`config.mk`:
```
export PLATFORM = ihp-sg13g2
export DESIGN_NAME = branch_resolve_unit_flat
export DESIGN_NICKNAME = d
export VERILOG_FILES = /design/src/rtl/branch_resolve_unit_if.sv /design/src/rtl/branch_resolve_unit.sv /design/src/flat_wrapper.sv
export SDC_FILE = /design/constraint.sdc
export NUM_CORES = 1
export LEC_CHECK = 0
export BUFFER_PORTS_ARGS = -buffer_cell sg13g2_buf_2
export CAP_MARGIN = 0
export CORE_MARGIN = 20
export CORE_UTILIZATION = 60
export DETAILED_ROUTE_END_ITERATION = 16
export MAX_ROUTING_LAYER = Metal4
export PLACE_DENSITY = 0.85
export SLEW_MARGIN = 10
export SYNTH_ARGS = -nofsm -noshare
export SYNTH_HDL_FRONTEND = slang
export SYNTH_SLANG_ARGS = --single-unit
```
`constraint.sdc`:
```
create_clock -name clk -period 4.3 [get_ports clk]
set_input_delay 0.215 -clock clk [delete_from_list [all_inputs] [get_ports clk]]
set_output_delay 0.215 -clock clk [all_outputs]
set_load 0.02 [all_outputs]
```
`src/rtl/branch_resolve_unit_if.sv`:
```
// ---------------------------------------------------------------------------
// branch_resolve_unit_if
//   Request/response bundle for the branch resolver.
//
//   Request channel (master -> slave, valid/ready):
//     req_valid, req_ready (back), funct3[2:0], rs1[W-1:0], rs2[W-1:0],
//     pc[PCW-1:0], imm[PCW-1:0]
//   Response channel (slave -> master, valid/ready):
//     rsp_valid, rsp_ready (back), taken, target[PCW-1:0],
//     next_pc[PCW-1:0], illegal
//
//   master : the execute stage issuing branches
//   slave  : branch_resolve_unit
// ---------------------------------------------------------------------------
interface branch_resolve_unit_if #(
  parameter int W   = 32,
  parameter int PCW = 32
);

  logic           req_valid;
  logic           req_ready;
  logic [2:0]     funct3;
  logic [W-1:0]   rs1;
  logic [W-1:0]   rs2;
  logic [PCW-1:0] pc;
  logic [PCW-1:0] imm;

  logic           rsp_valid;
  logic           rsp_ready;
  logic           taken;
  logic [PCW-1:0] target;
  logic [PCW-1:0] next_pc;
  logic           illegal;

  modport master (
    output req_valid, funct3, rs1, rs2, pc, imm, rsp_ready,
    input  req_ready, rsp_valid, taken, target, next_pc, illegal
  );

  modport slave (
    input  req_valid, funct3, rs1, rs2, pc, imm, rsp_ready,
    output req_ready, rsp_valid, taken, target, next_pc, illegal
  );

endinterface

```
`src/rtl/branch_resolve_unit.sv`:
```
// ---------------------------------------------------------------------------
// branch_resolve_unit
//   Multi-cycle RISC-V branch-condition resolver. Operands are compared
//   CHUNK bits per cycle starting at the MSB; the first differing chunk
//   ends the scan early. The result drives taken / target / next_pc.
//
//   Parameters:
//     W     operand width (must be a multiple of CHUNK)
//     CHUNK bits compared per scan cycle (CHUNK == W -> single-cycle scan)
//     PCW   PC / immediate width
//
//   Ports:
//     clk    rising-edge clock
//     rst_n  asynchronous active-low reset
//     bus    branch_resolve_unit_if.slave (request + response channels)
//
//   State | Meaning
//   ------+---------------------------------------------------------------
//   IDLE  | ready for a request; response outputs hold their last values
//   SCAN  | comparing one chunk per cycle, MSB chunk first
//   RESP  | response valid and held until rsp_ready
// ---------------------------------------------------------------------------
module branch_resolve_unit #(
  parameter int W     = 32,
  parameter int CHUNK = 8,
  parameter int PCW   = 32
) (
  input  logic                  clk,
  input  logic                  rst_n,
  branch_resolve_unit_if.slave  bus
);

  localparam int NCHUNK = W / CHUNK;
  localparam int IDXW   = (NCHUNK > 1) ? $clog2(NCHUNK) : 1;
  localparam logic [IDXW-1:0] LAST_IDX = IDXW'(NCHUNK - 1);
  // XOR mask flipping only the operand MSB (signed -> offset-binary)
  localparam logic [W-1:0]    MSB_MASK = W'(1) << (W - 1);

  typedef enum logic [1:0] {
    IDLE = 2'd0,
    SCAN = 2'd1,
    RESP = 2'd2
  } state_e;

  state_e state_q, state_d;

  // captured request
  logic [IDXW-1:0] idx_q;
  logic [2:0]      funct3_q;
  logic [W-1:0]    a_q;
  logic [W-1:0]    b_q;
  logic [PCW-1:0]  target_q;
  logic [PCW-1:0]  pc4_q;

  // registered response
  logic            taken_r;
  logic            illegal_r;
  logic [PCW-1:0]  target_r;
  logic [PCW-1:0]  next_pc_r;

  // request decode
  logic            accept;
  logic            req_illegal;
  logic            req_signed;
  logic [PCW-1:0]  req_target;
  logic [PCW-1:0]  req_pc4;

  // chunk compare
  logic [NCHUNK-1:0][CHUNK-1:0] a_arr;
  logic [NCHUNK-1:0][CHUNK-1:0] b_arr;
  logic [IDXW-1:0] sel;
  logic [CHUNK-1:0] a_chunk;
  logic [CHUNK-1:0] b_chunk;
  logic            chunk_diff;
  logic            chunk_lt;
  logic            last_chunk;
  logic            scan_done;
  logic            res_eq;
  logic            res_lt;
  logic            res_taken;

  // -------------------------------------------------------------------------
  // Request decode
  // -------------------------------------------------------------------------
  assign accept      = bus.req_valid && (state_q == IDLE);
  assign req_illegal = (bus.funct3[2:1] == 2'b01);
  assign req_signed  = (bus.funct3[2:1] == 2'b10);
  assign req_target  = bus.pc + bus.imm;
  assign req_pc4     = bus.pc + PCW'(4);

  // -------------------------------------------------------------------------
  // Chunk compare. idx_q counts scan steps from the MSB chunk; the packed
  // array is numbered from the LSB, hence the reversal.
  // -------------------------------------------------------------------------
  assign a_arr      = a_q;
  assign b_arr      = b_q;
  assign sel        = LAST_IDX - idx_q;
  assign a_chunk    = a_arr[sel];
  assign b_chunk    = b_arr[sel];
  assign chunk_diff = (a_chunk != b_chunk);
  assign chunk_lt   = (a_chunk < b_chunk);
  assign last_chunk = (idx_q == LAST_IDX);
  assign scan_done  = chunk_diff || last_chunk;

  // Result of the scan step that ends it: a differing chunk decides lt,
  // reaching the last chunk without a difference means equal.
  assign res_eq = !chunk_diff;
  assign res_lt = chunk_diff && chunk_lt;

  always_comb begin
    res_taken = 1'b0;
    case (funct3_q)
      3'b000:         res_taken = res_eq;
      3'b001:         res_taken = !res_eq;
      3'b100, 3'b110: res_taken = res_lt;
      3'b101, 3'b111: res_taken = !res_lt;
      default:        res_taken = 1'b0;
    endcase
  end

  // -------------------------------------------------------------------------
  // FSM: state register
  // -------------------------------------------------------------------------
  always_ff @(posedge clk or negedge rst_n) begin
    if (!rst_n) begin
      state_q <= IDLE;
    end else begin
      state_q <= state_d;
    end
  end

  // -------------------------------------------------------------------------
  // FSM: next state
  // -------------------------------------------------------------------------
  always_comb begin
    state_d = state_q;
    case (state_q)
      IDLE: begin
        if (accept) begin
          state_d = req_illegal ? RESP : SCAN;
        end
      end
      SCAN: begin
        if (scan_done) begin
          state_d = RESP;
        end
      end
      RESP: begin
        if (bus.rsp_ready) begin
          state_d = IDLE;
        end
      end
      default: state_d = IDLE;
    endcase
  end

  // -------------------------------------------------------------------------
  // FSM: outputs
  // -------------------------------------------------------------------------
  always_comb begin
    bus.req_ready = (state_q == IDLE);
    bus.rsp_valid = (state_q == RESP);
    bus.taken     = taken_r;
    bus.target    = target_r;
    bus.next_pc   = next_pc_r;
    bus.illegal   = illegal_r;
  end

  // -------------------------------------------------------------------------
  // Datapath: request capture, scan index, response registers.
  // Response registers only change on entry to RESP, so they are stable for
  // the whole response and keep their values through IDLE.
  // -------------------------------------------------------------------------
  always_ff @(posedge clk or negedge rst_n) begin
    if (!rst_n) begin
      idx_q     <= '0;
      funct3_q  <= '0;
      a_q       <= '0;
      b_q       <= '0;
      target_q  <= '0;
      pc4_q     <= '0;
      taken_r   <= 1'b0;
      illegal_r <= 1'b0;
      target_r  <= '0;
      next_pc_r <= '0;
    end else begin
      case (state_q)
        IDLE: begin
          if (accept) begin
            idx_q    <= '0;
            funct3_q <= bus.funct3;
            // Flipping both MSBs makes the unsigned scan order match signed order.
            a_q      <= bus.rs1 ^ (req_signed ? MSB_MASK : '0);
            b_q      <= bus.rs2 ^ (req_signed ? MSB_MASK : '0);
            target_q <= req_target;
            pc4_q    <= req_pc4;
            if (req_illegal) begin
              taken_r   <= 1'b0;
              illegal_r <= 1'b1;
              target_r  <= req_target;
              next_pc_r <= req_pc4;
            end
          end
        end
        SCAN: begin
          if (scan_done) begin
            taken_r   <= res_taken;
            illegal_r <= 1'b0;
            target_r  <= target_q;
            next_pc_r <= res_taken ? target_q : pc4_q;
          end else begin
            idx_q <= idx_q + 1'b1;
          end
        end
        default: begin
        end
      endcase
    end
  end

endmodule

```
`src/flat_wrapper.sv`:
```
// flat-port wrapper written by rule: the top's interface ports become plain ports
module branch_resolve_unit_flat 
#(
  parameter int W     = 32,
  parameter int CHUNK = 8,
  parameter int PCW   = 32
)
  (clk, rst_n, bus_req_valid, bus_funct3, bus_rs1, bus_rs2, bus_pc, bus_imm, bus_rsp_ready, bus_req_ready, bus_rsp_valid, bus_taken, bus_target, bus_next_pc, bus_illegal);
  branch_resolve_unit_if #(.W(W), .PCW(PCW)) bus_i ();
  input  logic clk;
  input  logic rst_n;
  input wire logic [$bits(bus_i.req_valid)-1:0] bus_req_valid;
  input wire logic [$bits(bus_i.funct3)-1:0] bus_funct3;
  input wire logic [$bits(bus_i.rs1)-1:0] bus_rs1;
  input wire logic [$bits(bus_i.rs2)-1:0] bus_rs2;
  input wire logic [$bits(bus_i.pc)-1:0] bus_pc;
  input wire logic [$bits(bus_i.imm)-1:0] bus_imm;
  input wire logic [$bits(bus_i.rsp_ready)-1:0] bus_rsp_ready;
  output wire logic [$bits(bus_i.req_ready)-1:0] bus_req_ready;
  output wire logic [$bits(bus_i.rsp_valid)-1:0] bus_rsp_valid;
  output wire logic [$bits(bus_i.taken)-1:0] bus_taken;
  output wire logic [$bits(bus_i.target)-1:0] bus_target;
  output wire logic [$bits(bus_i.next_pc)-1:0] bus_next_pc;
  output wire logic [$bits(bus_i.illegal)-1:0] bus_illegal;
  assign bus_i.req_valid = bus_req_valid;
  assign bus_i.funct3 = bus_funct3;
  assign bus_i.rs1 = bus_rs1;
  assign bus_i.rs2 = bus_rs2;
  assign bus_i.pc = bus_pc;
  assign bus_i.imm = bus_imm;
  assign bus_i.rsp_ready = bus_rsp_ready;
  assign bus_req_ready = bus_i.req_ready;
  assign bus_rsp_valid = bus_i.rsp_valid;
  assign bus_taken = bus_i.taken;
  assign bus_target = bus_i.target;
  assign bus_next_pc = bus_i.next_pc;
  assign bus_illegal = bus_i.illegal;
  branch_resolve_unit #(.W(W), .CHUNK(CHUNK), .PCW(PCW)) u_core (.clk(clk), .rst_n(rst_n), .bus(bus_i));
endmodule
```
**Word-level counts from Yosys, hierarchy flattened**

Index checks and enable logic that the tools add are counted.

- Register bits after elaboration: 201
- Bits in latches: 0
- Memory bits (writable): 0
- Bits in read-only memories: 0
- Input bits: 135
- Output and inout bits: 68
- Word-level logic and storage cells: 80
- Memories kept: 0

- $add $sub $neg: 4
- Multipliers: 0
- Divide/modulo/power cells: 0
- Order comparisons: 2
- Equality and inequality tests: 16
- Shifts and indexed selects: 0
- Multiplexer cells: 31
- Bitwise gates (word level): 2
- Reduce and logical (&&, ||, !) cells: 14

Operators by type and width:

| operator | number |
|---|---|
| two-way mux 32 bit | 8 |
| one-hot mux 32 bit (2 select lines) | 2 |
| bitwise XOR 32 bit | 2 |
| adder 32 x 3 -> 32 bit, second input constant | 1 |
| adder 32 bit | 1 |
| binary-select mux 8 bit (select 2 bit) | 2 |
| two-way mux 8 bit | 2 |
| == test 3 bit, second input constant | 4 |
| two-way mux 2 bit | 6 |
| less-than comparator 8 bit | 1 |
| != test 8 bit | 1 |
| == test 2 bit, second input constant | 3 |
| two-way mux 1 bit | 6 |
| != test 2 x 1 -> 1 bit, second input constant | 3 |
| one-hot mux 2 bit (3 select lines) | 1 |
| AND reduction 3 bit | 2 |
| == test 2 x 1 -> 1 bit, second input constant | 2 |
| != test 2 bit, second input constant | 2 |
| one-hot mux 1 bit (2 select lines) | 2 |
| one-hot mux 1 bit (4 select lines) | 1 |
| one-hot mux 2 bit (2 select lines) | 1 |
| AND reduction 4 bit | 1 |
| OR reduction 2 bit | 2 |
| == test 3 x 1 -> 1 bit, second input constant | 1 |
| other kinds (10) | 12 |

**Longest topological paths before layout**

Gate-level depths: netlist (run 1).

- Depth after elaboration: 10
- Depth in mapped cells: 15
- Mapped depth without buffers: 11

**Worst setup path before layout (run 1)**

Ideal clock, no wire load.

- Kind: flip-flop to flip-flop
- From: register u_core.idx_q[0]
- To: register u_core.next_pc_r[10], in the netlist u_core.bus.next_pc[10]
- Setup time: 0.121 ns
- Data arrival time: 1.788 ns
- Data required time: 4.179 ns
- Setup slack: 2.392 ns
- Stages on the path, launching flop included: 15
- Path buffers: 4
- Period minus slack after synthesis: 1.908 ns
- Cell sequence: dfrbpq_1 buf_8 buf_8 mux4_1 xor2_1 nor4_2 nand3_1 a21oi_1 nor2b_1 a21oi_1 buf_4 buf_4 mux2_1 a221oi_1 inv_1

- Longest elaborated chain between the ends: 10
- Elaborated cells between the ends (all ways): 18
- Classes of those cells: add/sub: 1; order compare: 1; eq/ne: 3; mux: 8; reduce/logical: 5

Ends and longest elaborated chain:

| item | line | source |
|---|---|---|
| from (decl) | branch_resolve_unit.sv:48 | `logic [IDXW-1:0] idx_q;` |
| from (signal assigned) | branch_resolve_unit.sv:212 | `idx_q <= idx_q + 1'b1;` |
| subtractor 2 bit | branch_resolve_unit.sv:97 | `assign sel = LAST_IDX - idx_q;` |
| binary-select mux 8 bit (select 2 bit), on equally long branches | branch_resolve_unit.sv:98, branch_resolve_unit.sv:99 |  |
| two-way mux 8 bit, on equally long branches | branch_resolve_unit.sv:98, branch_resolve_unit.sv:99 |  |
| less-than comparator 8 bit / != test 8 bit (equally long branches) | branch_resolve_unit.sv:101, branch_resolve_unit.sv:100 |  |
| logical AND 1 bit | branch_resolve_unit.sv:108 | `assign res_lt = chunk_diff && chunk_lt;` |
| logical NOT 1 bit | branch_resolve_unit.sv:116 | `3'b101, 3'b111: res_taken = !res_lt;` |
| one-hot mux 1 bit (4 select lines) | branch_resolve_unit.sv:112 | `case (funct3_q)` |
| two-way mux 32 bit | branch_resolve_unit.sv:210 | `next_pc_r <= res_taken ? target_q : pc4_q;` |
| two-way mux 32 bit | branch_resolve_unit.sv:206 | `if (scan_done) begin` |
| one-hot mux 32 bit (2 select lines) | branch_resolve_unit.sv:187 | `case (state_q)` |
| to (signal assigned) | branch_resolve_unit.sv:201 | `next_pc_r <= req_pc4;` |
| to (signal assigned) | branch_resolve_unit.sv:210 |  |
| to (decl) | branch_resolve_unit.sv:59 | `logic [PCW-1:0] next_pc_r;` |

Parallel ways exist; a longest one is shown, timed or not. The select of a mux whose other input is x is not followed.
A chain may end at the register's enable or synchronous reset.

**Worst setup path in the final report (run 1)**

- From: register u_core.idx_q[0]
- To: register u_core.next_pc_r[20], in the netlist u_core.bus.next_pc[20]

The elaborated chain is that of the path after synthesis.

==> impl_results.md, run 1 <==
* RSZ-0062 raised after global routing: false
* CTS resizes at 0
* Total Wirelength at around 45 mm
* Post-Synthesis Cell Area at ~20000 um^2
* Clock-pin slew on the worst setup and hold paths at roughly 30 ps
* Cell family with most CP delay: buffers and inverters
* Area growth from synthesis to final layout at 15.6%
* Net Count, Synth at around 1300
* Detailed Place HPWL at between 30 and 40 mm
* Buf+Inv Stages, Crit Path at 3
* Overall track demand over capacity in global routing at 0.158
* Initial antenna violation count at 0
* Core outline area at between 30000 and 40000 um^2
* Avg Inst Size Synth at roughly 18 um^2
* Parity-gate share of the synthesized area counting xor and xnor cells at 0.0695
* Yosys synthesis warning count at 1
* Part of the cycle the worst path needs at 0.707
* Diode insertion count for antenna repair at 0
* Crit-path most repeated cell: sg13g2_buf_1
* Sequential fraction of the synthesis area at 0.486
* Biggest area contributors in the synthesized netlist: sg13g2_dfrbpq_1 49%, sg13g2_mux2_1 9.8%, sg13g2_o21ai_1 6.8%
* Via density per instance at ~6.7
* CTS tree: built
* Number of buffers created by CTS at 31
* Count of TritonRoute iterations in the first routing pass at 5
* Cell area power density at between 300 and 400 nW/um^2
* Clock Skew at 9.70 ps
* Count of final hold-check violations at 0
* Crit path max fanout at 8
* DRC errors left at 0
* Num Clock Sinks at about 200
* Cell Rows at 47
* Leading cell types by count after synthesis: 201 x sg13g2_dfrbpq_1, 151 x sg13g2_o21ai_1, 109 x sg13g2_mux2_1
* DRT iter0 DRCs at 531
* Static leakage at 742 nW
* Highest achievable clock rate at around 0.33 GHz
* Global-route congestion overflow total at 0
* Antenna Violating Nets Remaining at 0
* Post-CTS Setup Repair Bufs at 0
* Port-buffer cells at 202
* Number of buffers added to fix hold violations after cts at 0
* Number of global-route vias before repair at between 9000 and 10000
* Post-DR wirelength/cell at about 32 um
* Synth cell types at 38
* Synthesized-area fraction occupied by and/or/nand/nor cells at 0.122
* Maximum number of pins on one net before global-route repair at 9
* Worst relative slew slack at 0.773
* RD Place Congestion at about 0.74
* Worst-skew pair later-pin latency at around 300 ps
* Final Max Tran Viols at 0
* Status: completed
* Maximum VDD drop at ~9 mV
* First-pass GRT wire length at 67.8 mm
* Max-fanout violation count at 0
* Worst stage delay on the critical path at roughly 330 ps
* Max-cap violations at 0
* Number of buffers on the longest clock path at 3
* Vias at between 9000 and 10000
* Combinational family with the most area after synthesis: compound AO/OA/AOI/OAI gates
* Ys flop type: sg13g2_dfrbpq_1
* Number of placed I/O pins at approximately 200
* CTS Root Cell: sg13g2_buf_8
* Library cell occupying the most area in the post-synthesis netlist: sg13g2_dfrbpq_1
* Critical Setup Path Class: reg -> reg
* Well tap count at 0
* Flip-flop and latch count after synthesis at around 200
* Share of final-layout standard cells stronger than drive strength 1 at 0.179
* Cell breakdown of the critical path: buf_1 -> mux4_1 -> nor2b_1 -> nand2b_1 -> nor4_2 -> nand3_1 -> a21oi_1 -> nor2b_1 -> a21oi_1 -> buf_1 -> buf_1 -> mux2_1 -> o21ai_1 -> o21ai_1
* Cell at the slowest stage of the critical path: sg13g2_buf_1
* Library cell with the highest instance count after synthesis: sg13g2_dfrbpq_1
* # H-tree levels at 2
* Launching element type of the critical path: register
* Die height at around 220 um
* Initial Util at 0.622
* Nature of the critical path endpoint: register
* Worst Max-Slew Pin Slew at around 570 ps
* Share of synthesized area spent on multiplexers at 0.128
* Setup tns final at 0 ps
* Arrival @ worst endpoint at between 3000 and 4000 ps
* Area of the die at ~50000 um^2
* Data required time of the critical path at 4470 ps
* Minimum clock period at between 3000 and 4000 ps
* Cells after Synth at 1126
* Die outline width at 224 um
* Final-report setup violation count at 0
* Final Hold Slack at approximately 110 ps
* Share of the synthesized area in compound gates (AO/OA/AOI/OAI) at 0.131
* Area share of the leading cell type in the synthesized netlist at 0.486
* Fill count at about 1400
* Number of nets in the final layout at 1524
* Type of the worst min-delay path: in -> reg
[worst paths after layout]
path / from / endpoint / slack [ps] / cells after the start
worst max register to register: u_core.idx_q[0] / u_core.bus.next_pc[20] / 1260 / 14
worst max-delay path: u_core.idx_q[0] / u_core.bus.next_pc[20] / 1260 / 14
worst min register to register: u_core.bus.target[0] / u_core.bus.target[0] / 280 / 2
min in group asynchronous: rst_n / u_core.bus.next_pc[21] / 180 / 1
worst min-delay path: bus_rs2[21] / u_core.b_arr[21] / 110 / 2
max in group asynchronous: rst_n / u_core.a_arr[4] / 2920 / 6
[cells by family (layout without fill, tap and decap cells)]
group,Yosys count,count (layout)
xor+xnor,97,97
buf+inv,154,419
mux,125,125
flops,201,201
simple gates,283,283
compound gates,266,266
[where the power goes]
group / total (mW) / internal, mW / switching [mW]
clock network: 1.60 / 1.06 / 0.541
logic: 2.28 / 1.09 / 1.19
registers: 4.16 / 3.76 / 0.407
[worst reg2reg max path: cells and delay by family (launching register included)]
| kind | cells | stage delay (ps) |
|---|---|---|
| AND/OR/NAND/NOR | 5 | 670 |
| multiplexers | 2 | 560 |
| flip-flops | 1 | 210 |
| AO/OA/AOI/OAI | 4 | 570 |
| buffers and inverters | 3 | 910 |
[state kept, by name, indices dropped and copies added (netlist names)]
name,flops
u_core.funct3_q,3
u_core.bus.taken,1
u_core.bus.next_pc,32
u_core.state_q,2
u_core.b_arr,32
u_core.idx_q,2
u_core.a_arr,32
u_core.target_q,32
u_core.pc4_q,32
u_core.bus.target,32
u_core.bus.illegal,1
[stage by stage]
stage,std cells,cell area (um^2),setup slack (ps),power [mW],util
floorplan,1126,20300,2390,5.65,-
finish,1391,23400,1260,8.04,0.720
detailed placement,1356,22000,1300,6.42,0.675
CTS,1391,23400,1290,8.04,0.720
global route,1391,23400,1040,8.36,0.720
global placement,1356,22000,1490,6.32,0.675
[area by class of cell]
type,count,area [um^2],share of cell area
Inverter,67,367,0.0156
Sequential cell,201,9850,0.420
Clock inverter,1,5.44,0.000232
Timing Repair Buffer,317,2670,0.114
Clock buffer,34,1430,0.0612
Multi-Input combinational cell,771,9120,0.389
[routing by layer]
layer,routed length (um),GRT usage,vias up
Metal5,0,-,-
Metal4,1910,0.00278,0
Metal3,19500,0.177,307
Metal2,23100,0.290,4361
Metal1,-,-,4632
[cell usage in the layout, fill, tap and decap left out, drive strengths merged, types with 16 or more instances in the layout]
cell type | Yosys | layout
xnor2 | 67 | 67
nor3 | 34 | 34
mux4 | 16 | 16
o21ai | 151 | 151
a21oi | 47 | 47
nor2 | 50 | 50
a221oi | 22 | 22
inv | 67 | 68
mux2 | 109 | 109
buf | 87 | 351
xor2 | 30 | 30
nand2 | 107 | 107
nand3 | 16 | 16
dfrbpq | 201 | 201
a22oi | 31 | 31
Power figures use the tool's default switching activity.
==> inputs of run 2 (changes only) <==
- CORE_UTILIZATION: 60 -> 57
- PLACE_DENSITY: 0.85 -> 0.81
- clock period: 4.3 -> 2.8 ns (I/O delays scaled with it)
==> impl_results.md, run 2 (synthesis results as in run 1) <==
* Status: completed
* Crit path max fanout at 8 (unchanged)
* Antenna Violating Nets Remaining at 0 (unchanged)
* First-pass GRT wire length at 67.2 mm (-0.90%)
* Core outline area at 34900 um^2 (+7.0%)
* Total power at 12.4 mW (+54%)
* Num Clock Sinks at 201 (unchanged)
* Vias at 9216 (-0.90%)
* Area growth from synthesis to final layout at 16.0%
* Overall track demand over capacity in global routing at 0.152 (-0.00618)
* Final std cells w/o fill at 1396 (+0.36%)
* Launching element type of the critical path: register
* Die outline width at 229 um (+2.1%)
* Diode insertion count for antenna repair at 0 (unchanged)
* Arrival @ worst endpoint at 2690 ps (-520 ps)
* Final-report setup violation count at 0 (unchanged)
* Port-buffer cells at 202 (unchanged)
* Global-route congestion overflow total at 0 (unchanged)
* Fill count at 1630 (+14%)
* Minimum clock period at 2510 ps (-523 ps)
* Final Max Tran Viols at 0 (unchanged)
* Worst setup slack after placement at 322 ps (-973 ps)
* Static leakage at 878 nW (+18%)
* Count of final hold-check violations at 0 (unchanged)
* Detailed Place HPWL at 35.1 mm (-1.0%)
* Number of instances on the worst hold path at 2 (unchanged)
* Reg2reg path depth at 14 (unchanged)
* Setup tns final at 0 ps (unchanged)
* Post-CTS Setup Repair Bufs at 0 (unchanged)
* Number of nets in the final layout at 1529 (+0.33%)
* Minimum setup slack in the final design at 285 ps (-977 ps)
* CTS Root Cell: sg13g2_buf_8
* Number of buffers created by CTS at 31 (unchanged)
* Max-cap violations at 0 (unchanged)
* Post-DR wirelength/cell at 31.4 um (-1.9%)
* Number of buffers added to fix hold violations after cts at 0 (unchanged)
* Part of the cycle the worst path needs at 0.898 (+0.192)
* Clock-pin slew on the worst setup and hold paths at 30 ps (about the same)
* Area of the die at 52200 um^2 (+4.3%)
* Maximum number of pins on one net before global-route repair at 9 (unchanged)
* Type of the worst min-delay path: in -> reg
* DRC errors left at 0 (unchanged)
* Share of final-layout standard cells stronger than drive strength 1 at 0.184 (+0.00509)
* CTS resizes at 0 (unchanged)
* RSZ-0062 raised after global routing: false
* Die height at 229 um (+2.1%)
* DRT iter0 DRCs at 555 (+4.5%)
* Via density per instance at 6.60 (-1.3%)
* Maximum VDD drop at 42.5 mV (+380%)
* DP Cell Count at 1361 (+0.37%)
* Number of global-route vias before repair at 9430 (+0.096%)
* Initial antenna violation count at 0 (unchanged)
* Highest achievable clock rate at 0.398 GHz (+21%)
* Nature of the critical path endpoint: register
* Most frequent standard cell in the layout excluding fill and tap cells: sg13g2_buf_2
* Number of placed I/O pins at 203 (unchanged)
* Well tap count at 0 (unchanged)
* Count of TritonRoute iterations in the first routing pass at 5 (unchanged)
* Top library cells by usage in the layout, fill and taps aside: 209 x sg13g2_buf_2, 201 x sg13g2_dfrbpq_1, 151 x sg13g2_o21ai_1
* Critical Setup Path Class: reg -> reg
* Worst-skew pair later-pin latency at 300 ps (about the same)
* Cell area power density at 526 nW/um^2 (+53%)
* Number of buffers on the longest clock path at 3 (unchanged)
* Max-fanout violation count at 0 (unchanged)
* CTS tree: built
* RD Place Congestion at 0.678 (-7.8%)
* Total Wirelength at 43.8 mm (-1.6%)
* Worst Max-Slew Pin Slew at 481 ps (-88.4 ps)
* Share of the core filled with cells in the final layout at 0.674 (-0.0451)
* Data required time of the critical path at 2980 ps (-1490 ps)
* Worst relative slew slack at 0.808 (+0.0353)
* # H-tree levels at 2 (unchanged)
* Initial Util at 0.582 (-0.0406)
* Cell Rows at 49 (+4.3%)
* Clock Skew at 6.62 ps (-3.08 ps)
run 2: stage by stage:
step	hold slack, ps	cell area [um^2]
CTS	9.25	23500
finish	28.2	23500
global route	1.80	23500
global placement	271	22100
detailed placement	275	22100
floorplan	236	20300
run 2: layout make-up:
class / instances / area (um^2) / share of cell area
clock buffers: 34 / 1430 / 0.0610
clock inverters: 1 / 5.44 / 0.000232
inverters: 67 / 367 / 0.0156
multi-input cells: 771 / 9120 / 0.388
flip-flops and latches: 201 / 9850 / 0.419
repair buffers: 322 / 2730 / 0.116
run 2: layer usage:
| layer | GRT usage | routed length [um] | vias up |
|---|---|---|---|
| Metal5 | - | 0 | - |
| Metal4 | 0 | 1300 | 0 |
| Metal3 | 0.176 | 20100 | 257 |
| Metal2 | 0.274 | 22400 | 4322 |
| Metal1 | - | - | 4637 |
run 2: report_power, final:
group          internal (mW)  switching (mW)
clock                   1.63           0.845
combinational           1.71            1.81
sequential              5.77           0.603
run 2: worst paths after layout:
path                                       from                endpoint  slack, ps
hold / removal                      bus_rs2[22]        u_core.b_arr[22]         30
min in group asynchronous                 rst_n     u_core.target_q[21]        100
setup reg to reg                u_core.idx_q[0]   u_core.bus.target[10]        290
max in group asynchronous                 rst_n  u_core.bus.next_pc[29]       1750
setup / recovery                u_core.idx_q[0]   u_core.bus.target[10]        290
hold reg to reg            u_core.bus.target[0]    u_core.bus.target[0]        280
run 2: critical path, cell delays in order, from the launching register on:
cell	delay (ps)
sg13g2_dfrbpq_1	220
sg13g2_buf_2	230
sg13g2_mux4_1	320
sg13g2_nand2b_1	70
sg13g2_nand2b_1	70
sg13g2_nor4_2	150
sg13g2_nand3_1	210
sg13g2_nand2b_1	130
sg13g2_a22oi_1	110
sg13g2_or2_1	160
sg13g2_nor2_1	180
sg13g2_buf_1	160
sg13g2_buf_1	150
sg13g2_a221oi_1	160
sg13g2_inv_1	60
==> inputs of run 3 (changes only) <==
- CORE_ASPECT_RATIO: default -> 2
==> impl_results.md, run 3 (synthesis results as in run 1) <==
* Number of nets in the final layout at 1532 (+0.20%)
* Die outline width at 173 um (-24%)
* Clock-pin slew on the worst setup and hold paths at 30 ps (about the same)
* Data required time of the critical path at 2970 ps (about the same)
* Launching element type of the critical path: register
* Area growth from synthesis to final layout at 16.1% (about the same)
* Final-report setup violation count at 0 (unchanged)
* RSZ-0062 raised after global routing: false
* First-pass GRT wire length at 66.9 mm (-0.35%)
* Maximum VDD drop at 5.66 mV (-87%)
* Max-cap violations at 0 (unchanged)
* Part of the cycle the worst path needs at 0.909 (+0.0107)
* Overall track demand over capacity in global routing at 0.153 (+0.000390)
* Critical Setup Path Class: reg -> reg
* Area taken by flip-flops and latches at 9850 um^2 (unchanged)
* Crit path max fanout at 8 (unchanged)
* Launch point of the worst hold path: bus_rs1[17]
* Worst Max-Slew Pin Slew at 500 ps (+18.3 ps)
* Num Clock Sinks at 201 (unchanged)
* Antenna Violating Nets Remaining at 0 (unchanged)
* # H-tree levels at 2 (unchanged)
* Number of buffers created by CTS at 31 (unchanged)
* Number of buffers added to fix hold violations after cts at 0 (unchanged)
* Vias at 9444 (+2.5%)
* Status: completed
* Die height at 307 um (+34%)
* Share of the core filled with cells in the final layout at 0.678 (+0.00398)
* Diode insertion count for antenna repair at 0 (unchanged)
* RD Place Congestion at 0.706 (+4.1%)
* Share of final-layout standard cells stronger than drive strength 1 at 0.187 (+0.00318)
* Number of placed I/O pins at 203 (unchanged)
* Post-CTS Setup Repair Bufs at 0 (unchanged)
* Total Wirelength at 44.3 mm (+1.1%)
* Maximum number of pins on one net before global-route repair at 9 (unchanged)
* Crit path from: u_core.idx_q[0]
* Top library cells by usage in the layout, fill and taps aside: 214 x sg13g2_buf_2, 201 x sg13g2_dfrbpq_1, 151 x sg13g2_o21ai_1
* Cell area power density at 523 nW/um^2 (-0.50%)
* Via density per instance at 6.75 (+2.3%)
* Area of the die at 53200 um^2 (+1.8%)
* Final Max Tran Viols at 0 (unchanged)
* Static leakage at 865 nW (-1.6%)
* Fill count at 1621 (-0.55%)
* Arrival @ worst endpoint at 2720 ps (+30 ps)
* Number of global-route vias before repair at 9340 (-0.95%)
* Initial antenna violation count at 0 (unchanged)
* Count of final hold-check violations at 0 (unchanged)
* DRT iter0 DRCs at 589 (+6.1%)
* CTS Root Cell: sg13g2_buf_8
* Number of buffers on the longest clock path at 3 (unchanged)
* Highest achievable clock rate at 0.393 GHz (-1.2%)
* Worst relative slew slack at 0.801 (-0.00731)
* Port-buffer cells at 202 (unchanged)
* Post-DR wirelength/cell at 31.7 um (+0.89%)
* Minimum clock period at 2540 ps (+30.0 ps)
* Multi-input gate area in the final layout at 9120 um^2 (unchanged)
* Launch point of the worst reg-to-reg path: u_core.idx_q[0]
* Initial Util at 0.584 (+0.00289)
* Nature of the critical path endpoint: register
* Max-fanout violation count at 0 (unchanged)
* Count of TritonRoute iterations in the first routing pass at 4 (-1)
* CTS tree: built
* Worst-skew pair later-pin latency at 290 ps (about the same)
* CTS resizes at 0 (unchanged)
* Most frequent standard cell in the layout excluding fill and tap cells: sg13g2_buf_2
* Detailed Place HPWL at 35.7 mm (+1.9%)
* DRC errors left at 0 (unchanged)
* Setup tns final at 0 ps (unchanged)
* Cell Rows at 69 (+41%)
* Type of the worst min-delay path: in -> reg
* Clock Skew at 8.63 ps (+2.00 ps)
* Global-route congestion overflow total at 0 (unchanged)
* Core outline area at 34700 um^2 (-0.49%)
* Well tap count at 0 (unchanged)
[run 3: routing by layer]
layer	wire length, um	track usage	share of wire
Metal3	17900	0.151	0.40
Metal4	2850	0.0100	0.064
Metal2	23600	0.297	0.53
Metal5	0	-	0
[run 3: final timing paths]
path,endpoint,slack [ps],cells past startpoint
min in group asynchronous,u_core.pc4_q[23],110,1
max in group asynchronous,u_core.a_arr[2],1810,5
worst min register to register,u_core.pc4_q[14],280,2
worst max-delay path,u_core.bus.next_pc[18],260,15
worst min-delay path,u_core.a_arr[17],40,2
worst max register to register,u_core.bus.next_pc[18],260,15
[run 3: power breakdown]
part | internal [mW] | switching, mW
registers | 5.77 | 0.546
clock network | 1.63 | 0.826
logic | 1.69 | 1.85
total | 9.09 | 3.23
[run 3: final cells by class]
type,count,area share
Clock buffer,34,0.0609
Clock inverter,1,0.000231
Inverter,67,0.0156
Multi-Input combinational cell,771,0.388
Sequential cell,201,0.419
Timing Repair Buffer,325,0.117
[run 3: per-stage QoR]
step	std cells	cell area, um^2	setup WS (ps)	power [mW]	hold slack [ps]
global placement	1364	22100	428	9.73	271
detailed placement	1364	22100	317	9.85	277
finish	1399	23500	255	12.3	42.5
floorplan	1126	20300	892	8.67	236
CTS	1399	23500	298	12.3	16.6
global route	1399	23500	34.7	12.8	9.73
[run 3: worst max-delay path, stage by stage (launching register included)]
cell	delay [ps]
sg13g2_dfrbpq_1	190
sg13g2_buf_4	150
sg13g2_buf_2	150
sg13g2_mux4_1	260
sg13g2_nor2b_1	110
sg13g2_nor4_2	200
sg13g2_nand3_1	230
sg13g2_nand2b_1	130
sg13g2_a22oi_1	110
sg13g2_or2_1	160
sg13g2_buf_1	190
sg13g2_buf_2	180
sg13g2_buf_1	190
sg13g2_a21oi_1	80
sg13g2_o21ai_1	70
sg13g2_o21ai_1	60
